This run uses the ASAP7 PDK with modified .lib files. The gates' delay, capacitance and power values were changed, so the results differ from those of the original ASAP7. The other PDK files (.lef, .gds, wire RC) are unchanged.

## src/rtl/alu_issue_ctrl.sv

```systemverilog
// Issue stage for the 3-bit-ALUOp ALU: decodes one instruction per handshake and drives the ALU from it.
// It registers the ALU result and hands it off. Defining ALU_ISSUE_BYPASS_EN forwards the last handed-off result into the operands.
module alu_issue_ctrl #(
    parameter int DATA_W = 32,
    parameter int REG_AW = 5
) (
    input  logic              clk,
    input  logic              reset,
    input  logic              in_valid,
    output logic              in_ready,
    input  logic [31:0]       instr,
    output logic [REG_AW-1:0] rs_addr,
    output logic [REG_AW-1:0] rt_addr,
    input  logic [DATA_W-1:0] rs_data,
    input  logic [DATA_W-1:0] rt_data,
    output logic [DATA_W-1:0] alu_a,
    output logic [DATA_W-1:0] alu_b,
    output logic [DATA_W-1:0] alu_imm,
    output logic [2:0]        alu_op,
    output logic              alu_srcb,
    input  logic [DATA_W-1:0] alu_result,
    input  logic              alu_zero,
    output logic              out_valid,
    input  logic              out_ready,
    output logic [DATA_W-1:0] out_result,
    output logic [REG_AW-1:0] out_rd,
    output logic              out_wen,
    output logic              out_taken,
    output logic              out_illegal
);

    typedef enum logic [1:0] {
        IDLE = 2'd0,
        EXEC = 2'd1,
        HOLD = 2'd2
    } state_t;

    localparam logic [5:0] OP_ADD  = 6'b000000;
    localparam logic [5:0] OP_SUB  = 6'b000001;
    localparam logic [5:0] OP_ADDI = 6'b000010;
    localparam logic [5:0] OP_OR   = 6'b010000;
    localparam logic [5:0] OP_AND  = 6'b010001;
    localparam logic [5:0] OP_ORI  = 6'b010010;
    localparam logic [5:0] OP_ANDI = 6'b010011;
    localparam logic [5:0] OP_XOR  = 6'b010100;
    localparam logic [5:0] OP_BEQ  = 6'b110000;
    localparam logic [5:0] OP_BNE  = 6'b110001;

    state_t      state;
    state_t      state_next;
    logic [31:0] instr_q;
    logic        accept;
    logic        handoff;

    logic [5:0]  op;
    logic [15:0] imm;
    logic        dec_zext;
    logic        dec_rtype;
    logic        dec_wen;
    logic        dec_beq;
    logic        dec_bne;
    logic        dec_illegal;

    // NOTE: sequential state uses non-blocking assignments so every register samples pre-edge values.
    always_ff @(posedge clk or posedge reset) begin
        if (reset) state <= IDLE;
        else       state <= state_next;
    end

    always_comb begin
        state_next = state;
        case (state)
            IDLE:    if (in_valid) state_next = EXEC;
            EXEC:    state_next = HOLD;
            HOLD:    if (out_ready) state_next = in_valid ? EXEC : IDLE;
            default: state_next = IDLE;
        endcase
    end

    // NOTE: every combinational output gets a default first so no path infers a latch.
    always_comb begin
        in_ready  = 1'b0;
        out_valid = 1'b0;
        case (state)
            IDLE: in_ready = 1'b1;
            HOLD: begin
                out_valid = 1'b1;
                in_ready  = out_ready;
            end
            default: ;
        endcase
    end

    assign accept  = in_valid & in_ready;
    assign handoff = out_valid & out_ready;

    always_ff @(posedge clk or posedge reset) begin
        if (reset)       instr_q <= '0;
        else if (accept) instr_q <= instr;
    end

    assign op      = instr_q[31:26];
    assign imm     = instr_q[15:0];
    assign rs_addr = instr_q[25:21];
    assign rt_addr = instr_q[20:16];

    always_comb begin
        alu_op      = 3'b000;
        alu_srcb    = 1'b0;
        dec_zext    = 1'b0;
        dec_rtype   = 1'b0;
        dec_wen     = 1'b0;
        dec_beq     = 1'b0;
        dec_bne     = 1'b0;
        dec_illegal = 1'b0;
        case (op)
            OP_ADD:  begin alu_op = 3'b000; dec_rtype = 1'b1; dec_wen = 1'b1; end
            OP_SUB:  begin alu_op = 3'b001; dec_rtype = 1'b1; dec_wen = 1'b1; end
            OP_ADDI: begin alu_op = 3'b000; alu_srcb = 1'b1; dec_wen = 1'b1; end
            OP_OR:   begin alu_op = 3'b011; dec_rtype = 1'b1; dec_wen = 1'b1; end
            OP_AND:  begin alu_op = 3'b100; dec_rtype = 1'b1; dec_wen = 1'b1; end
            OP_ORI:  begin alu_op = 3'b011; alu_srcb = 1'b1; dec_zext = 1'b1; dec_wen = 1'b1; end
            OP_ANDI: begin alu_op = 3'b100; alu_srcb = 1'b1; dec_zext = 1'b1; dec_wen = 1'b1; end
            OP_XOR:  begin alu_op = 3'b110; dec_rtype = 1'b1; dec_wen = 1'b1; end
            OP_BEQ:  begin alu_op = 3'b001; dec_beq = 1'b1; end
            OP_BNE:  begin alu_op = 3'b001; dec_bne = 1'b1; end
            default: dec_illegal = 1'b1;
        endcase
    end

    // Unlisted opcodes fall back to sign extension.
    assign alu_imm = dec_zext ? {{(DATA_W-16){1'b0}}, imm} : {{(DATA_W-16){imm[15]}}, imm};

    always_ff @(posedge clk or posedge reset) begin
        if (reset) begin
            out_result  <= '0;
            out_rd      <= '0;
            out_wen     <= 1'b0;
            out_taken   <= 1'b0;
            out_illegal <= 1'b0;
        end else if (state == EXEC) begin
            out_result  <= alu_result;
            out_rd      <= dec_rtype ? instr_q[15:11] : instr_q[20:16];
            out_wen     <= dec_wen;
            out_taken   <= (dec_beq & alu_zero) | (dec_bne & ~alu_zero);
            out_illegal <= dec_illegal;
        end
    end

`ifdef ALU_ISSUE_BYPASS_EN
    logic [DATA_W-1:0] kept_result;
    logic [REG_AW-1:0] kept_rd;
    logic              kept_wen;
    logic              hit_a;
    logic              hit_b;

    always_ff @(posedge clk or posedge reset) begin
        if (reset) begin
            kept_result <= '0;
            kept_rd     <= '0;
            kept_wen    <= 1'b0;
        end else if (handoff) begin
            kept_result <= out_result;
            kept_rd     <= out_rd;
            kept_wen    <= out_wen;
        end
    end

    // Register 0 is never forwarded, since writes to it are discarded downstream.
    assign hit_a = (state == EXEC) && kept_wen && (kept_rd != '0) && (kept_rd == rs_addr);
    assign hit_b = (state == EXEC) && kept_wen && (kept_rd != '0) && (kept_rd == rt_addr);
    assign alu_a = hit_a ? kept_result : rs_data;
    assign alu_b = hit_b ? kept_result : rt_data;
`else
    assign alu_a = rs_data;
    assign alu_b = rt_data;
`endif

endmodule
```

## config.mk

```make
export PLATFORM = asap7
export DESIGN_NAME = alu_issue_ctrl
export DESIGN_NICKNAME = d
export VERILOG_FILES = /design/src/rtl/alu_issue_ctrl.sv
export SDC_FILE = /design/constraint.sdc
export NUM_CORES = 1
export LEC_CHECK = 0
export BUFFER_PORTS_ARGS = -buffer_cell BUFx3_ASAP7_75t_R
export CAP_MARGIN = 0
export CORE_ASPECT_RATIO = 0.6
export CORE_MARGIN = 1
export CORE_UTILIZATION = 45
export CORNER = TC
export CTS_CLUSTER_SIZE = 40
export DETAILED_ROUTE_END_ITERATION = 10
export GPL_ROUTABILITY_DRIVEN = 0
export PLACE_DENSITY = 0.93
export SLEW_MARGIN = 0
export SYNTH_ARGS = -nofsm -noshare
export SYNTH_HDL_FRONTEND = slang
export SYNTH_SLANG_ARGS = --single-unit
export TC_NLDM_LIB_FILES = /design/modified/asap7sc7p5t_AO_RVT_TT_nldm_211120.lib /design/modified/asap7sc7p5t_INVBUF_RVT_TT_nldm_220122.lib /design/modified/asap7sc7p5t_OA_RVT_TT_nldm_211120.lib /design/modified/asap7sc7p5t_SIMPLE_RVT_TT_nldm_211120.lib /design/modified/asap7sc7p5t_SEQ_RVT_TT_nldm_220123.lib
```

## constraint.sdc

```tcl
# times in ps, capacitances in fF
create_clock -name clk -period 295 [get_ports clk]
set_input_delay 29.5 -clock clk [delete_from_list [all_inputs] [get_ports clk]]
set_output_delay 29.5 -clock clk [all_outputs]
set_load 0.5 [all_outputs]
```

## asap7_excerpts/config.mk

```make
# Excerpt of asap7/config.mk
# A value set with ?= is a default, which the design's own settings replace.
export DONT_USE_CELLS          = *x1p*_ASAP7* *xp*_ASAP7*
export DONT_USE_CELLS          += SDF* ICG*
export IO_PLACER_H             ?= M4
export IO_PLACER_V             ?= M5
export MIN_ROUTING_LAYER       ?= M2
export MIN_CLK_ROUTING_LAYER   ?= M4
export MAX_ROUTING_LAYER       ?= M7
```

## asap7_excerpts/tech.lef

```lef
# Excerpt of asap7/lef/asap7_tech_1x_201209.lef
LAYER M1
  TYPE ROUTING ;
  DIRECTION VERTICAL ;
  PITCH 0.036 ;
  WIDTH 0.018 ;
END M1
LAYER M2
  TYPE ROUTING ;
  DIRECTION HORIZONTAL ;
  WIDTH 0.018 ;
  PITCH 0.045 0.036 ;
END M2
LAYER M3
  TYPE ROUTING ;
  DIRECTION VERTICAL ;
  PITCH 0.036 ;
  WIDTH 0.018 ;
END M3
LAYER M4
  TYPE ROUTING ;
  DIRECTION HORIZONTAL ;
  PITCH 0.048 ;
  WIDTH 0.024 ;
END M4
LAYER M5
  TYPE ROUTING ;
  DIRECTION VERTICAL ;
  PITCH 0.048 ;
  WIDTH 0.024 ;
END M5
LAYER M6
  TYPE ROUTING ;
  DIRECTION HORIZONTAL ;
  PITCH 0.064 ;
  WIDTH 0.032 ;
END M6
LAYER M7
  TYPE ROUTING ;
  DIRECTION VERTICAL ;
  PITCH 0.064 ;
  WIDTH 0.032 ;
  TYPE ROUTING ;
  DIRECTION VERTICAL ;
END M7
# Excerpt of asap7/lef/asap7sc7p5t_28_R_1x_220121a.lef
SITE asap7sc7p5t
  CLASS CORE ;
  SIZE 0.054 BY 0.270 ;
END asap7sc7p5t
```

## asap7_excerpts/setRC.tcl

```tcl
# Excerpt of asap7/setRC.tcl
# kohm/um and fF/um, for estimates until the routed wires are extracted.
set_layer_rc -layer M2 -resistance 4.62311E-02 -capacitance 1.84542E-01
set_layer_rc -layer M3 -resistance 3.63251E-02 -capacitance 1.53955E-01
set_layer_rc -layer M4 -resistance 2.03083E-02 -capacitance 1.89434E-01
set_layer_rc -layer M5 -resistance 1.93005E-02 -capacitance 1.71593E-01
set_layer_rc -layer M6 -resistance 1.18619E-02 -capacitance 1.76146E-01
set_layer_rc -layer M7 -resistance 1.25311E-02 -capacitance 1.47030E-01
set_wire_rc -signal -resistance 3.23151E-02 -capacitance 1.73323E-01
set_wire_rc -clock -resistance 5.13971E-02 -capacitance 1.44549E-01
```

## asap7_excerpts/modified/cells.lib

```liberty
/* modified .lib (not the original values) */
/* An excerpt, not the whole library; the values are the modified ones that the flow read. Cells:
   for some kinds of gate, the type with the most total area after synthesis (run 1). Some cells of
   the worst setup path after layout (run 1) are included. Delay tables are given for some arcs of
   that path, cut to the rows and columns near its slews and loads. Further tables are examples,
   with their first few index points only. All files have the units and conditions of the first.
   Everything else is left out. */
/* /design/modified/asap7sc7p5t_AO_RVT_TT_nldm_211120.lib (modified) */
library (asap7sc7p5t_AO_RVT_TT_nldm_211120) {
  delay_model : table_lookup;
  capacitive_load_unit (1,ff);
  leakage_power_unit : "1pW";
  time_unit : "1ps";
  voltage_unit : "1V";
  nom_voltage : 0.7;
  lu_table_template (delay_template_7x7_x1) {
    variable_1 : input_net_transition;
    variable_2 : total_output_net_capacitance;
  }
  cell (AO21x1_ASAP7_75t_R) {
    area : 0.08748;
    leakage_power () {
      value : 166.226;
    }
    pin (Y) {
      direction : output;
      function : "(A1 * A2) + (B)";
      timing () {
        related_pin : "A1";
        timing_sense : positive_unate;
        timing_type : combinational;
        cell_rise (delay_template_7x7_x1) {
          index_1 ("5, 10");
          index_2 ("0.72, 1.44, 2.88");
          values ( \
            "17.6699, 21.1381, 27.4401", \
            "18.844, 22.3105, 28.6067" \
          );
        }
      }
    }
    pin (A1) {
      direction : input;
      capacitance : 0.695031;
      rise_capacitance : 0.695031;
      fall_capacitance : 0.684349;
    }
    pin (A2) {
      direction : input;
      capacitance : 0.712525;
      rise_capacitance : 0.712525;
      fall_capacitance : 0.712012;
    }
    pin (B) {
      direction : input;
      capacitance : 0.713421;
      rise_capacitance : 0.705637;
      fall_capacitance : 0.713421;
    }
  }
}
/* /design/modified/asap7sc7p5t_INVBUF_RVT_TT_nldm_220122.lib (modified) */
library (asap7sc7p5t_INVBUF_RVT_TT_nldm_211120) {
  lu_table_template (delay_template_7x7_x1) {
    variable_1 : input_net_transition;
    variable_2 : total_output_net_capacitance;
  }
  power_lut_template (power_template_7x7_x1) {
    variable_1 : input_transition_time;
    variable_2 : total_output_net_capacitance;
  }
  cell (BUFx2_ASAP7_75t_R) {
    area : 0.0729;
    leakage_power () {
      value : 244.203;
    }
    pin (Y) {
      direction : output;
      function : "A";
      internal_power () {
        related_pin : "A";
        rise_power (power_template_7x7_x1) {
          index_1 ("5, 10");
          index_2 ("1.44, 2.88, 5.76");
          values ( \
            "0.220717, 0.231272, 0.240803", \
            "0.216088, 0.225767, 0.23656" \
          );
        }
      }
    }
    pin (A) {
      direction : input;
      capacitance : 0.65182;
      rise_capacitance : 0.65182;
      fall_capacitance : 0.651761;
    }
  }
  cell (BUFx3_ASAP7_75t_R) {
    area : 0.08748;
    pin (Y) {
      direction : output;
      function : "A";
      timing () {
        related_pin : "A";
        timing_sense : positive_unate;
        timing_type : combinational;
        cell_fall (delay_template_7x7_x1) {
          index_1 ("40, 80, 160");
          index_2 ("1.44, 2.88");
          values ( \
            "31.8983, 34.5301", \
            "41.5863, 44.4176", \
            "54.8312, 58.0526" \
          );
        }
      }
    }
    pin (A) {
      direction : input;
      capacitance : 0.7681;
      rise_capacitance : 0.7681;
      fall_capacitance : 0.768071;
    }
  }
  cell (INVx1_ASAP7_75t_R) {
    area : 0.04374;
    leakage_power () {
      value : 53.2052;
    }
    pin (Y) {
      direction : output;
      function : "!A";
    }
    pin (A) {
      direction : input;
      capacitance : 0.805906;
      rise_capacitance : 0.805906;
      fall_capacitance : 0.805541;
    }
  }
  cell (INVx2_ASAP7_75t_R) {
    area : 0.05832;
    pin (Y) {
      direction : output;
      function : "!A";
      timing () {
        related_pin : "A";
        timing_sense : negative_unate;
        timing_type : combinational;
        cell_rise (delay_template_7x7_x1) {
          index_1 ("20, 40");
          index_2 ("2.88, 5.76, 11.52");
          values ( \
            "13.0409, 18.2868, 28.2594", \
            "17.6735, 24.4739, 34.8482" \
          );
        }
      }
    }
    pin (A) {
      direction : input;
      capacitance : 1.55065;
      rise_capacitance : 1.55065;
      fall_capacitance : 1.54909;
    }
  }
}
/* /design/modified/asap7sc7p5t_OA_RVT_TT_nldm_211120.lib (modified) */
library (asap7sc7p5t_OA_RVT_TT_nldm_211120) {
  lu_table_template (delay_template_7x7_x1) {
    variable_1 : input_net_transition;
    variable_2 : total_output_net_capacitance;
  }
  power_lut_template (power_template_7x7_x1) {
    variable_1 : input_transition_time;
    variable_2 : total_output_net_capacitance;
  }
  cell (OA21x2_ASAP7_75t_R) {
    area : 0.10206;
    leakage_power () {
      value : 161.818;
    }
    pin (Y) {
      direction : output;
      function : "(A1 * B) + (A2 * B)";
      timing () {
        related_pin : "A1";
        timing_sense : positive_unate;
        timing_type : combinational;
        cell_rise (delay_template_7x7_x1) {
          index_1 ("5, 10");
          index_2 ("1.44, 2.88");
          values ( \
            "14.5141, 17.0518", \
            "15.5606, 18.0966" \
          );
        }
      }
      internal_power () {
        related_pin : "B";
        when : "(!A1 * A2)";
        rise_power (power_template_7x7_x1) {
          index_1 ("5, 10, 20");
          index_2 ("1.44, 2.88");
          values ( \
            "0.164767, 0.172729", \
            "0.161254, 0.168976", \
            "0.157284, 0.16086" \
          );
        }
      }
    }
    pin (A1) {
      direction : input;
      capacitance : 0.687808;
      rise_capacitance : 0.67846;
      fall_capacitance : 0.687808;
    }
    pin (A2) {
      direction : input;
      capacitance : 0.725265;
      rise_capacitance : 0.724066;
      fall_capacitance : 0.725265;
    }
    pin (B) {
      direction : input;
      capacitance : 0.710091;
      rise_capacitance : 0.710091;
      fall_capacitance : 0.700738;
    }
  }
}
/* /design/modified/asap7sc7p5t_SIMPLE_RVT_TT_nldm_211120.lib (modified) */
library (asap7sc7p5t_SIMPLE_RVT_TT_nldm_211120) {
  lu_table_template (delay_template_7x7_x1) {
    variable_1 : input_net_transition;
    variable_2 : total_output_net_capacitance;
  }
  cell (AND3x1_ASAP7_75t_R) {
    area : 0.08748;
    leakage_power () {
      value : 109.828;
    }
    pin (Y) {
      direction : output;
      function : "(A * B * C)";
    }
    pin (A) {
      direction : input;
      capacitance : 0.678218;
      rise_capacitance : 0.677467;
      fall_capacitance : 0.678218;
    }
    pin (B) {
      direction : input;
      capacitance : 0.635967;
      rise_capacitance : 0.635967;
      fall_capacitance : 0.622266;
    }
    pin (C) {
      direction : input;
      capacitance : 0.635133;
      rise_capacitance : 0.635133;
      fall_capacitance : 0.620169;
    }
  }
  cell (AND5x1_ASAP7_75t_R) {
    area : 0.11664;
    pin (Y) {
      direction : output;
      function : "(A * B * C * D * E)";
      timing () {
        related_pin : "D";
        timing_sense : positive_unate;
        timing_type : combinational;
        cell_rise (delay_template_7x7_x1) {
          index_1 ("20, 40");
          index_2 ("5.76, 11.52");
          values ( \
            "40.3473, 55.4137", \
            "42.3168, 57.3813" \
          );
        }
      }
    }
    pin (A) {
      direction : input;
      capacitance : 0.592772;
      rise_capacitance : 0.590574;
      fall_capacitance : 0.592772;
    }
    pin (B) {
      direction : input;
      capacitance : 0.537811;
      rise_capacitance : 0.537811;
      fall_capacitance : 0.525527;
    }
    pin (C) {
      direction : input;
      capacitance : 0.536744;
      rise_capacitance : 0.536744;
      fall_capacitance : 0.523119;
    }
    pin (D) {
      direction : input;
      capacitance : 0.538399;
      rise_capacitance : 0.538399;
      fall_capacitance : 0.523557;
    }
    pin (E) {
      direction : input;
      capacitance : 0.580778;
      rise_capacitance : 0.580778;
      fall_capacitance : 0.564782;
    }
  }
  cell (NAND2x2_ASAP7_75t_R) {
    area : 0.1458;
    leakage_power () {
      value : 173.347;
    }
    pin (Y) {
      direction : output;
      function : "(!A) + (!B)";
      timing () {
        related_pin : "A";
        timing_sense : negative_unate;
        timing_type : combinational;
        cell_rise (delay_template_7x7_x1) {
          index_1 ("5, 10, 20");
          index_2 ("1.44, 2.88, 5.76");
          values ( \
            "9.38028, 12.1431, 17.3441", \
            "10.9214, 13.6465, 19.0099", \
            "14.238, 17.0079, 22.3277" \
          );
        }
      }
    }
    pin (A) {
      direction : input;
      capacitance : 2.57555;
      rise_capacitance : 2.57555;
      fall_capacitance : 2.4757;
    }
    pin (B) {
      direction : input;
      capacitance : 2.73296;
      rise_capacitance : 2.73111;
      fall_capacitance : 2.73296;
    }
  }
  cell (NOR2x1_ASAP7_75t_R) {
    area : 0.08748;
    leakage_power () {
      value : 96.0135;
    }
    pin (Y) {
      direction : output;
      function : "(!A * !B)";
    }
    pin (A) {
      direction : input;
      capacitance : 1.13154;
      rise_capacitance : 1.08903;
      fall_capacitance : 1.13154;
    }
    pin (B) {
      direction : input;
      capacitance : 1.14941;
      rise_capacitance : 1.14941;
      fall_capacitance : 1.14662;
    }
  }
  cell (NOR2x2_ASAP7_75t_R) {
    area : 0.1458;
    pin (Y) {
      direction : output;
      function : "(!A * !B)";
      timing () {
        related_pin : "B";
        timing_sense : negative_unate;
        timing_type : combinational;
        cell_fall (delay_template_7x7_x1) {
          index_1 ("20, 40");
          index_2 ("11.52, 23.04");
          values ( \
            "28.8493, 47.2413", \
            "35.8754, 54.1853" \
          );
        }
      }
    }
    pin (A) {
      direction : input;
      capacitance : 2.18179;
      rise_capacitance : 2.10478;
      fall_capacitance : 2.18179;
    }
    pin (B) {
      direction : input;
      capacitance : 2.31744;
      rise_capacitance : 2.31744;
      fall_capacitance : 2.30918;
    }
  }
  cell (OR3x1_ASAP7_75t_R) {
    area : 0.08748;
    leakage_power () {
      value : 85.9443;
    }
    pin (Y) {
      direction : output;
      function : "(A) + (B) + (C)";
      timing () {
        related_pin : "A";
        timing_sense : positive_unate;
        timing_type : combinational;
        cell_rise (delay_template_7x7_x1) {
          index_1 ("5, 10, 20");
          index_2 ("0.72, 1.44, 2.88");
          values ( \
            "12.7725, 15.7104, 21.2935", \
            "14.3812, 17.3135, 22.9054", \
            "17.1412, 20.0806, 25.6787" \
          );
        }
      }
    }
    pin (A) {
      direction : input;
      capacitance : 0.804452;
      rise_capacitance : 0.804452;
      fall_capacitance : 0.8016;
    }
    pin (B) {
      direction : input;
      capacitance : 0.752164;
      rise_capacitance : 0.73677;
      fall_capacitance : 0.752164;
    }
    pin (C) {
      direction : input;
      capacitance : 0.752553;
      rise_capacitance : 0.735723;
      fall_capacitance : 0.752553;
    }
  }
  cell (TIEHIx1_ASAP7_75t_R) {
    area : 0.04374;
    leakage_power () {
      value : 0.99959;
    }
    pin (H) {
      direction : output;
      function : "1";
    }
  }
  cell (XNOR2x2_ASAP7_75t_R) {
    area : 0.16038;
    leakage_power () {
      value : 380.825;
    }
    pin (Y) {
      direction : output;
      function : "(A * B) + (!A * !B)";
      timing () {
        related_pin : "A";
        timing_sense : positive_unate;
        timing_type : combinational;
        when : "B";
        cell_rise (delay_template_7x7_x1) {
          index_1 ("5, 10");
          index_2 ("1.44, 2.88");
          values ( \
            "24.1316, 28.2042", \
            "25.404, 29.476" \
          );
        }
      }
    }
    pin (A) {
      direction : input;
      capacitance : 1.41035;
      rise_capacitance : 1.40417;
      fall_capacitance : 1.41035;
    }
    pin (B) {
      direction : input;
      capacitance : 1.3635;
      rise_capacitance : 1.3635;
      fall_capacitance : 1.21187;
    }
  }
}
/* /design/modified/asap7sc7p5t_SEQ_RVT_TT_nldm_220123.lib (modified) */
library (asap7sc7p5t_SEQ_RVT_TT_nldm_220123) {
  lu_table_template (delay_template_7x7) {
    variable_1 : input_net_transition;
    variable_2 : total_output_net_capacitance;
  }
  power_lut_template (passive_power_template_7x1) {
    variable_1 : input_transition_time;
  }
  cell (DFFASRHQNx1_ASAP7_75t_R) {
    area : 0.37908;
    leakage_power () {
      value : 256.814;
    }
    pin (QN) {
      direction : output;
      function : "IQN";
      timing () {
        related_pin : "CLK";
        timing_sense : non_unate;
        timing_type : rising_edge;
        cell_fall (delay_template_7x7) {
          index_1 ("10, 20, 40");
          index_2 ("1.44, 2.88, 5.76");
          values ( \
            "38.9076, 44.8145, 53.5434", \
            "41.091, 46.999, 55.7295", \
            "44.7732, 50.683, 59.4161" \
          );
        }
      }
    }
    pin (CLK) {
      direction : input;
      capacitance : 0.59714;
      rise_capacitance : 0.59714;
      fall_capacitance : 0.594814;
      internal_power () {
        when : "(!D * !RESETN * !SETN * !QN)";
        rise_power (passive_power_template_7x1) {
          index_1 ("5, 10");
          values ( \
            "0.315077, 0.311647" \
          );
        }
      }
    }
    pin (D) {
      direction : input;
      capacitance : 0.724566;
      rise_capacitance : 0.724566;
      fall_capacitance : 0.720794;
    }
    pin (RESETN) {
      direction : input;
      capacitance : 0.954329;
      rise_capacitance : 0.954329;
      fall_capacitance : 0.951148;
    }
    pin (SETN) {
      direction : input;
      capacitance : 1.39249;
      rise_capacitance : 1.38964;
      fall_capacitance : 1.39249;
    }
    ff (IQN,IQNN) {
      clear : "!SETN";
      clocked_on : "CLK";
      next_state : "!D";
      preset : "!RESETN";
    }
  }
}
```

The following results are with the modified .lib, not the original.
---- Word-level counts from Yosys, hierarchy flattened ----
Index checks and enable logic that the tools add are counted.
cells by class
  $add $sub $neg .......................... 0
  multiply operators ...................... 0
  divide/modulo/power cells ............... 0
  magnitude comparators ................... 0
  equal/unequal tests ..................... 13
  shift operators ......................... 0
  muxes and demuxes ....................... 16
  bitwise operators ....................... 5
  reductions and logical operators ........ 11
operator list
  kind                  number
  $mux W32              1
  $eq A6 B5 Y1 const B  5
  $eq A6 B6 Y1 const B  2
  $pmux W3 S4           1
  $reduce_or A10 Y1     1
  $mux W1               9
  $reduce_or A8 Y1      1
  $eq A6 B1 Y1 const B  1
  $eq A6 B2 Y1 const B  1
  $logic_not A6 Y1      1
  $pmux W2 S3           1
  $reduce_or A2 Y1      3
  $reduce_or A3 Y1      2
  $mux W5               1
  $reduce_or A5 Y1      1
  $mux W2               2
  $ne A2 B2 Y1 const B  2
  $and A1 B1 Y1         3
  $eq A2 B1 Y1 const B  1
  $eq A2 B2 Y1 const B  1
  $logic_not A2 Y1      1
  $pmux W1 S2           1
  $reduce_and A2 Y1     1
  $not A1 Y1            1
  $or A1 B1 Y1          1
storage, ports and cells
  register bits after elaboration ......... 74
  bits in latches ......................... 0
  bits in writable memories ............... 0
  ROM bits ................................ 0
  input bits .............................. 133
  output and inout port bits .............. 152
  logic and storage cells ................. 52
  memories kept ........................... 0

---- Longest topological paths before layout ----
Gate-level depths: netlist (run 1).
  depth after elaboration ................. 4
  mapped depth ............................ 6
  mapped depth without buffers ............ 4

---- Worst setup path before layout (run 1) ----
Ideal clock, no wire load.
  kind .................................... reg2out
  start point ............................. register instr_q[31]
  end point ............................... output alu_imm[17]
  arrival time ............................ 183.7 ps
  required time ........................... 265.5 ps
  path slack .............................. 81.8 ps
  cell stages (with the launch flop) ...... 5
  buffers on the path ..................... 2
  path through ............................ DFFASRHQNx1 BUFx2 AND5x1 NOR2x1 BUFx2
on the way
  word-level cells in the longest chain between the ends .. 4
  elaborated cells between the ends (all ways) .. 5
  classes of those cells .................. eq/ne: 2; mux: 2; reduce/logical: 1
RTL lines
  item                                 RTL line  RTL
  start: declaration                   51        logic [31:0] instr_q;
  start signal: assignment             99        else if (accept) instr_q <= instr;
  $eq A6 B5 Y1                         116       case (op)
  $reduce_or A2 Y1 (no source line) *  -
  $mux W1 *                            116
  $mux W32 *                           132       assign alu_imm = dec_zext ? {{(DATA_W-16){1'b0}}, imm} : {{(DATA_W-16){imm[15]}}, imm};
  end: declaration                     18        output logic [DATA_W-1:0] alu_imm,
Mark *: on every way between the ends. The rest lies on a longest branch, timed or not.

---- Worst setup path in the final report (run 1) ----
  start point ............................. register instr_q[30]
  end point ............................... output alu_imm[27]
Same word-level chain as after synthesis.

---- The excerpt's cells in the synthesized netlist (run 1) ----
cells by type
  cell                           number  area (um2)
  DFFASRHQNx1                    74      28.052
  BUFx2                          116     8.456
  OA21x2                         69      7.042
  INVx1                          72      3.149
  AO21x1                         35      3.062
  OR3x1                          32      2.799
  AND3x1                         11      0.962
  BUFx3                          8       0.700
  NAND2x2                        2       0.292
  NOR2x1                         2       0.175
  XNOR2x2                        1       0.160
  AND5x1                         1       0.117
  INVx2                          2       0.117
  TIEHIx1                        1       0.044
  types not in the excerpt (13)  32      4.010
  all cells                      458     59.136

---- Worst setup path after layout (run 1), arc by arc ----
Loads are pin plus wire capacitance. Wire resistance can move a delay away from a plain table lookup.
start of the path
  kind .................................... reg2out
  clock arrival at the launching flip-flop .. 74.1 ps
arc by arc
  cell         arc        edges         wire delay to the input (ps)  slew at the input (ps)  fanout  load capacitance (fF)  arc delay (ps)  output arrival (ps)
  DFFASRHQNx1  CLK -> QN  rise -> fall  0.0                           28.0                    3       3.65                   50.6            124.7
  INVx2        A -> Y     fall -> rise  0.3                           29.0                    9       6.94                   22.9            147.9
  AND5x1       D -> Y     rise -> rise  0.4                           32.2                    1       2.45                   32.8            181.0
  NOR2x2       B -> Y     rise -> fall  0.2                           20.3                    16      12.96                  30.5            211.8
  BUFx3        A -> Y     fall -> fall  1.6                           54.7                    1       0.70                   34.1            247.5
end of the path
  arrival time ............................ 247.5 ps
  required time ........................... 265.5 ps
  path slack .............................. 18.0 ps

The following results are with the modified .lib, not the original.
==> results of run 1 <==
-- state kept, by name (all words and copies together) (netlist names) --
register     cells
instr_q         32
out_illegal      1
state            2
out_taken        1
out_rd           5
out_result      32
out_wen          1
-- worst max-delay path, stage by stage (launching register included) --
cell and delay [ps]:
DFFASRHQNx1_ASAP7_75t_R 51, INVx2_ASAP7_75t_R 23, AND5x1_ASAP7_75t_R 33, NOR2x2_ASAP7_75t_R 31, BUFx3_ASAP7_75t_R 34
-- placed cells by master (no fill, tap or decap) --
master	n
BUFx4_ASAP7_75t_R	9
TIEHIx1_ASAP7_75t_R	74
OR3x1_ASAP7_75t_R	32
XNOR2x2_ASAP7_75t_R	1
OR2x2_ASAP7_75t_R	1
BUFx2_ASAP7_75t_R	101
DFFASRHQNx1_ASAP7_75t_R	74
INVx2_ASAP7_75t_R	5
AND2x4_ASAP7_75t_R	1
NOR2x1_ASAP7_75t_R	1
AND2x2_ASAP7_75t_R	2
NAND2x1_ASAP7_75t_R	3
OA21x2_ASAP7_75t_R	70
AOI221x1_ASAP7_75t_R	5
INVx1_ASAP7_75t_R	71
NOR2x2_ASAP7_75t_R	1
AND5x1_ASAP7_75t_R	1
OAI22x1_ASAP7_75t_R	1
AND3x1_ASAP7_75t_R	11
AO21x1_ASAP7_75t_R	35
BUFx6f_ASAP7_75t_R	3
NAND2x2_ASAP7_75t_R	2
AO32x1_ASAP7_75t_R	1
INVx3_ASAP7_75t_R	2
AO21x2_ASAP7_75t_R	1
BUFx4f_ASAP7_75t_R	1
OA211x2_ASAP7_75t_R	1
AND4x1_ASAP7_75t_R	9
BUFx3_ASAP7_75t_R	159
-- worst min path at each step --
stage                       end   startpoint  cells after the start
floorplan           out_illegal  out_illegal                      1
global placement    out_illegal  out_illegal                      1
detailed placement  out_illegal  out_illegal                      1
CTS                    state[1]    out_ready                      4
global route           state[1]    out_ready                      4
finish                 state[1]    out_ready                      4
-- per-stage QoR --
step	area (sq um)	power [mW]	setup slack, ps	utilization	hold slack, ps
2_1_floorplan	62.3	0.958	36.1	-	36.9
3_3_place_gp	68.4	1.13	64.9	0.537	38.2
3_5_place_dp	68.4	1.14	57.5	0.537	40.8
4_1_cts	77.1	1.37	2.52	0.606	7.11
5_1_grt	77.3	1.41	7.41	0.607	6.41
6_report	77.3	1.37	18.0	0.607	10.3
-- final cells by class --
class | instances | area [sq um]
flip-flops and latches | 74 | 28.1
clock buffers | 12 | 1.18
multi-input cells | 179 | 17.9
well taps | 64 | 1.87
repair buffers | 261 | 21.6
clock inverters | 3 | 0.190
fillers | 614 | 50.1
inverters | 75 | 3.35
tie cells | 74 | 3.24
-- timing repair --
item | 4_1_cts | 5_1_grt
resized for setup | 1 | 0
pin swaps | 1 | 0
endpoints found under the hold margin | 80 | 0
setup buffers | 0 | 2
gates cloned | 1 | 0
endpoints found under the setup margin | 17 | 15
hold buffers | 99 | 0
-- per-layer routing --
metal,track usage,vias up,share of wire
M7,0,-,0
M6,0.0337,8,0.033
M5,0.0373,84,0.069
M4,0.0455,159,0.13
M3,0.173,341,0.44
M2,0.196,2395,0.33
M1,-,1721,-
-- logic make-up after synthesis --
| group | after synthesis | share of synthesized area |
|---|---|---|
| and+or+nand+nor | 64 | 0.100 |
| other | 1 | 0.000740 |
| buffers and inverters | 205 | 0.226 |
| DFF | 74 | 0.474 |
| AOI/OAI and AO/OA | 113 | 0.196 |
| xor gates and xnor gates | 1 | 0.00271 |
-- report_power, final --
part / total [mW] / internal, mW / leakage (nW) / switching, mW
Sequential: 0.558 / 0.496 / 12.3 / 0.0623
Clock: 0.207 / 0.0891 / 2.60 / 0.118
Combinational: 0.602 / 0.349 / 63.2 / 0.253
==> run_summary.xml, run 1 <==
<?xml version="1.0" encoding="UTF-8"?>
<metrics>
  <group name="status">
    <metric name="status" unit="">finished clean</metric>
  </group>
  <group name="timing">
    <metric name="final_hold_fails" unit="">0</metric>
    <metric name="tightestPinTransition" unit="ps">156</metric>
    <metric name="clock.fmax" unit="MHz">3610</metric>
    <metric name="grt_setup_unrepaired" unit="">false</metric>
    <metric name="fin_skew" unit="ps">5.78</metric>
    <metric name="timing.final.crit_share" unit="">0.939</metric>
    <metric name="finalCriticalPeriod" unit="ps">277</metric>
    <metric name="slew_violations" unit="">0</metric>
    <metric name="setup_viol_count_final" unit="">0</metric>
    <metric name="fin_setup_tns" unit="ps">0</metric>
    <metric name="max_slew_margin" unit="">0.511</metric>
  </group>
  <group name="grt">
    <metric name="global_route.overflow_total" unit="">0</metric>
    <metric name="grt_first_pass_wirelength" unit="um">2230</metric>
    <metric name="grt_use_total" unit="">0.0952</metric>
    <metric name="grt_pass1_vias" unit="">4501</metric>
    <metric name="maximum_number_of_pins_on_one_net_before_global_route_repair" unit="">42</metric>
  </group>
  <group name="logic_synthesis">
    <metric name="synth.top_cells.by_count" unit="">BUFx2_ASAP7_75t_R (116), DFFASRHQNx1_ASAP7_75t_R (74), INVx1_ASAP7_75t_R (72)</metric>
    <metric name="synth-warning-count" unit="">1</metric>
    <metric name="synthDominantAreaCellType" unit="">DFFASRHQNx1_ASAP7_75t_R</metric>
    <metric name="yosys_most_used_dff" unit="">DFFASRHQNx1_ASAP7_75t_R</metric>
    <metric name="most_area_consuming_cells_after_synthesis" unit="">DFFASRHQNx1_ASAP7_75t_R (47%), BUFx2_ASAP7_75t_R (14%), OA21x2_ASAP7_75t_R (12%)</metric>
    <metric name="synth-async-reset-ratio" unit="">1.00</metric>
    <metric name="synthesis.area" unit="sq um">59.1</metric>
    <metric name="synth-seq-cells" unit="">74</metric>
    <metric name="yosysTopAreaCellShare" unit="">0.474</metric>
    <metric name="post_synth.cell_area_avg" unit="sq um">0.129</metric>
    <metric name="synth.most_common_cell" unit="">BUFx2_ASAP7_75t_R</metric>
    <metric name="synthesis.instances" unit="">458</metric>
    <metric name="synth-seq-area-share" unit="">0.474</metric>
    <metric name="yosys_cell_types" unit="">27</metric>
  </group>
  <group name="detailed_routing">
    <metric name="wirelength_m2" unit="um">488</metric>
    <metric name="drc" unit="">0</metric>
    <metric name="m3RoutedLength" unit="um">646</metric>
    <metric name="routed_via_density" unit="">6.35</metric>
    <metric name="routed-via-count" unit="">4708</metric>
    <metric name="firstDrtPassIters" unit="">4</metric>
    <metric name="detail-route-antenna-nets" unit="">0</metric>
    <metric name="totalWireLength" unit="um">1470</metric>
    <metric name="detail_route.wl_per_cell" unit="um">1.99</metric>
    <metric name="drt_initial_violations" unit="">102</metric>
    <metric name="detailroute.wirelength.m4" unit="um">186</metric>
  </group>
  <group name="power_and_ir_drop">
    <metric name="p_per_area" unit="nW/um^2">17700</metric>
    <metric name="worst_ir_drop_vdd" unit="mV">4.22</metric>
    <metric name="power_leakage" unit="nW">78.1</metric>
  </group>
  <group name="clock_network">
    <metric name="path_clk_slew" unit="ps">28</metric>
    <metric name="ctsRootBufferMaster" unit="">BUFx4_ASAP7_75t_R</metric>
    <metric name="cts.path.max_buffers" unit="">2</metric>
    <metric name="cts_tree" unit="">done</metric>
    <metric name="clock-sinks" unit="">74</metric>
    <metric name="worst_skew_late_latency" unit="ps">76</metric>
    <metric name="htreeDepth" unit="">3</metric>
    <metric name="cts_inserted_buffers" unit="">9</metric>
  </group>
  <group name="worst_setup_path">
    <metric name="r2r_start" unit="">state[0]</metric>
    <metric name="largest_fanout_on_the_critical_path" unit="">16</metric>
    <metric name="worst_reg2reg_endpoint" unit="">out_taken</metric>
    <metric name="rr_worst_depth" unit="">5</metric>
    <metric name="reg2reg_setup_slack" unit="ps">79</metric>
    <metric name="category_of_the_worst_setup_path_launch_point" unit="">flip-flop</metric>
    <metric name="critPathArrivalTime" unit="ps">248</metric>
    <metric name="required" unit="ps">266</metric>
    <metric name="type_of_the_worst_setup_path" unit="">reg2out</metric>
    <metric name="crit_path_start" unit="">instr_q[30]</metric>
    <metric name="setup.worst_path.end_class" unit="">primary output</metric>
    <metric name="setup.worst_path.end" unit="">alu_imm[27]</metric>
  </group>
  <group name="floorplan">
    <metric name="floorplan.die_area" unit="sq um">183</metric>
    <metric name="fp.dieW" unit="um">16.8</metric>
    <metric name="die_outline_height" unit="um">10.9</metric>
    <metric name="design.portCount" unit="">285</metric>
    <metric name="floorplan.initialDensity" unit="">0.464</metric>
    <metric name="core_area" unit="sq um">127</metric>
    <metric name="floorplan.rows" unit="">32</metric>
  </group>
  <group name="layout">
    <metric name="share_of_final_layout_standard_cells_stronger_than_drive_strength_1" unit="">0.531</metric>
    <metric name="antenna_cells" unit="">0</metric>
    <metric name="layoutNonFillerInstCount" unit="">742</metric>
    <metric name="nets" unit="">807</metric>
    <metric name="area_delta_synth_final" unit="%">30.7</metric>
  </group>
  <group name="placement">
    <metric name="placedCellCount" unit="">625</metric>
    <metric name="hpwlAfterDp" unit="um">1020</metric>
    <metric name="io_buffer_count" unit="">156</metric>
  </group>
  <group name="min_path">
    <metric name="timing.hold.worst.class" unit="">in2reg</metric>
  </group>
  <group name="flow_run">
    <metric name="maxCapViolations" unit="">0</metric>
  </group>
</metrics>
Power figures use the tool's default switching activity.
==> inputs of run 2 (changes only) <==
Settings changed: CORE_UTILIZATION 45 to 49, PLACE_DENSITY 0.93 to 0.95, SKIP_LAST_GASP from default to 1.
Clock period 295 ps to 340 ps, I/O delays scaled along.
The following results are with the modified .lib, not the original.
==> run 2 against run 1 <==
- utilization rose by 4.3 points
- non-clock buffer count shrank 3
- design area decreased by 0.51%
- via count is 0.38% higher
- register-to-register slack worse by 9 ps
- critical path depth unchanged
- sequential share of layout area is 0.19 points higher
- clock skew increased by 0.58 ps
- largest cell class unchanged
- largest power group unchanged
==> run_summary.xml, run 2 (same netlist as run 1, synthesis figures left out) <==
<?xml version="1.0" encoding="UTF-8"?>
<metrics>
  <group name="layout">
    <metric name="seq_area" unit="sq um">28.1</metric>
    <metric name="layoutNonFillerInstCount" unit="">737</metric>
    <metric name="share_of_final_layout_standard_cells_stronger_than_drive_strength_1" unit="">0.527</metric>
    <metric name="nets" unit="">803</metric>
    <metric name="fillers" unit="">539</metric>
    <metric name="biggestRegsByFlops" unit="">instr_q (32), out_result (32), out_rd (5)</metric>
    <metric name="utilization" unit="">0.649</metric>
    <metric name="area_delta_synth_final" unit="%">30.1</metric>
    <metric name="multi_input_comb_area" unit="sq um">17.7</metric>
    <metric name="mostFrequentLayoutCell" unit="">BUFx3_ASAP7_75t_R</metric>
    <metric name="most-common-layout-cells" unit="">BUFx3_ASAP7_75t_R (158), BUFx2_ASAP7_75t_R (99), DFFASRHQNx1_ASAP7_75t_R (74), TIEHIx1_ASAP7_75t_R (74), INVx1_ASAP7_75t_R (71)</metric>
    <metric name="antenna_cells" unit="">0</metric>
  </group>
  <group name="floorplan">
    <metric name="floorplan.rows" unit="">31</metric>
    <metric name="floorplan.die_area" unit="sq um">170</metric>
    <metric name="die_outline_height" unit="um">10.5</metric>
    <metric name="core_area" unit="sq um">118</metric>
    <metric name="design.portCount" unit="">285</metric>
    <metric name="fp.dieW" unit="um">16.2</metric>
    <metric name="floorplan.initialDensity" unit="">0.499</metric>
  </group>
  <group name="timing">
    <metric name="fin_setup_tns" unit="ps">0</metric>
    <metric name="setup_viol_count_final" unit="">0</metric>
    <metric name="clock.fmax" unit="MHz">3150</metric>
    <metric name="tightestPinTransition" unit="ps">156</metric>
    <metric name="slew_violations" unit="">0</metric>
    <metric name="timing.final.crit_share" unit="">0.932</metric>
    <metric name="grt_setup_unrepaired" unit="">false</metric>
    <metric name="final_hold_fails" unit="">0</metric>
    <metric name="max_slew_margin" unit="">0.511</metric>
    <metric name="fin_skew" unit="ps">6.36</metric>
    <metric name="final_worst_hold_slack" unit="ps">7.54</metric>
    <metric name="finalCriticalPeriod" unit="ps">317</metric>
  </group>
  <group name="detailed_routing">
    <metric name="detail-route-antenna-nets" unit="">0</metric>
    <metric name="firstDrtPassIters" unit="">4</metric>
    <metric name="drc" unit="">0</metric>
    <metric name="totalWireLength" unit="um">1470</metric>
    <metric name="routed-via-count" unit="">4726</metric>
    <metric name="detail_route.wl_per_cell" unit="um">1.99</metric>
    <metric name="routed_via_density" unit="">6.41</metric>
    <metric name="drt_initial_violations" unit="">124</metric>
  </group>
  <group name="worst_setup_path">
    <metric name="category_of_the_worst_setup_path_launch_point" unit="">flip-flop</metric>
    <metric name="critPathMaxStageDelay" unit="ps">59</metric>
    <metric name="r2r_start" unit="">state[1]</metric>
    <metric name="max_stage_delay_cell_worst_path" unit="">DFFASRHQNx1_ASAP7_75t_R</metric>
    <metric name="type_of_the_worst_setup_path" unit="">reg2out</metric>
    <metric name="largest_fanout_on_the_critical_path" unit="">16</metric>
    <metric name="crit_family" unit="">simple AND/OR/NAND/NOR gates</metric>
    <metric name="required" unit="ps">306</metric>
    <metric name="timing.critical_path.cells" unit="">INVx1 &gt; AND5x1 &gt; NOR2x1 &gt; BUFx3</metric>
    <metric name="critPathArrivalTime" unit="ps">283</metric>
    <metric name="critical_path_buf_inv_count" unit="">2</metric>
    <metric name="crit_path_start" unit="">instr_q[27]</metric>
    <metric name="setup.worst_path.end_class" unit="">primary output</metric>
  </group>
  <group name="clock_network">
    <metric name="cts_inserted_buffers" unit="">9</metric>
    <metric name="worst_skew_late_latency" unit="ps">78</metric>
    <metric name="htreeDepth" unit="">3</metric>
    <metric name="ctsRootBufferMaster" unit="">BUFx4_ASAP7_75t_R</metric>
    <metric name="cts_setup_buffers" unit="">0</metric>
    <metric name="cts_tree" unit="">done</metric>
    <metric name="cts.path.max_buffers" unit="">2</metric>
    <metric name="clock-sinks" unit="">74</metric>
    <metric name="path_clk_slew" unit="ps">35</metric>
  </group>
  <group name="min_path">
    <metric name="hold_path.startpoint" unit="">out_ready</metric>
    <metric name="timing.hold.worst.class" unit="">in2reg</metric>
  </group>
  <group name="power_and_ir_drop">
    <metric name="internal_power_contribution" unit="uW">800</metric>
    <metric name="p_seq_frac" unit="">0.407</metric>
    <metric name="power_leakage" unit="nW">77.1</metric>
    <metric name="share_clk_of_total_power" unit="">0.163</metric>
    <metric name="p_switching" unit="uW">395</metric>
    <metric name="switching_share" unit="">0.331</metric>
    <metric name="worst_ir_drop_vdd" unit="mV">4.35</metric>
    <metric name="p_per_area" unit="nW/um^2">15500</metric>
    <metric name="power_frac_comb" unit="">0.430</metric>
  </group>
  <group name="grt">
    <metric name="m4_resource_use_gr" unit="">0.0551</metric>
    <metric name="m3_usage" unit="">0.185</metric>
    <metric name="global_route.overflow_total" unit="">0</metric>
    <metric name="grt_first_pass_wirelength" unit="um">2240</metric>
    <metric name="grt_pass1_vias" unit="">4504</metric>
    <metric name="maximum_number_of_pins_on_one_net_before_global_route_repair" unit="">42</metric>
    <metric name="routing_layer_with_the_top_usage_in_global_route" unit="">M2</metric>
    <metric name="gr-usage-m2" unit="">0.213</metric>
    <metric name="grt_use_total" unit="">0.104</metric>
  </group>
  <group name="flow_run">
    <metric name="maxCapViolations" unit="">0</metric>
  </group>
  <group name="placement">
    <metric name="io_buffer_count" unit="">156</metric>
    <metric name="hpwlAfterDp" unit="um">1030</metric>
    <metric name="placedCellCount" unit="">622</metric>
  </group>
  <group name="status">
    <metric name="status" unit="">finished clean</metric>
  </group>
</metrics>
==> run 2: repair_timing <==
action                                 CTS  global route
endpoints found under the hold margin   79             1
hold buffers                            98             1
gates resized for setup                  0             0
==> run 2: worst paths after layout <==
check / endpoint / slack [ps] / depth (start not counted)
max in group asynchronous: out_taken / 210 / 5
hold reg to reg: out_illegal / 38 / 1
setup reg to reg: instr_q[29] / 71 / 4
setup / recovery: alu_imm[31] / 23 / 4
hold / removal: state[1] / 8 / 4
min in group asynchronous: instr_q[7] / 20 / 4
==> run 2: power by group through the flow <==
stage | clock network, mW | registers (mW) | logic [mW]
6_report | 0.195 | 0.486 | 0.514
5_1_grt | 0.205 | 0.490 | 0.535
4_1_cts | 0.196 | 0.486 | 0.512
3_5_place_dp | 0 | 0.497 | 0.487
3_3_place_gp | 0 | 0.495 | 0.481
2_1_floorplan | 0 | 0.479 | 0.353
==> run 2: per-layer routing <==
| layer | routed length, um | share of wire |
|---|---|---|
| M5 | 97 | 0.066 |
| M6 | 66 | 0.045 |
| M4 | 240 | 0.16 |
| M7 | 0 | 0 |
| M3 | 603 | 0.41 |
| M2 | 456 | 0.31 |
==> run 2: final cells by class <==
class,instances,area share
clock buffer,9,0.0119
clock inverter,7,0.00853
inverter,75,0.0436
multi-input combinational,178,0.230
sequential,74,0.365
tap,62,0.0235
tie,74,0.0421
timing repair buffer,258,0.275
==> run 2: worst min-delay path, stage by stage <==
cell and delay (ps):
BUFx2_ASAP7_75t_R 15, BUFx3_ASAP7_75t_R 18, INVx1_ASAP7_75t_R 6, AO21x1_ASAP7_75t_R 22
==> run 2: per-stage QoR <==
| step | area, sq um | power, mW | worst slack (ps) |
|---|---|---|---|
| 2_1_floorplan | 62.3 | 0.831 | 76.6 |
| 3_3_place_gp | 68.1 | 0.976 | 91.6 |
| 3_5_place_dp | 68.1 | 0.984 | 87.4 |
| 4_1_cts | 76.8 | 1.19 | 20.3 |
| 5_1_grt | 76.9 | 1.23 | 5.73 |
| 6_report | 76.9 | 1.19 | 23.0 |
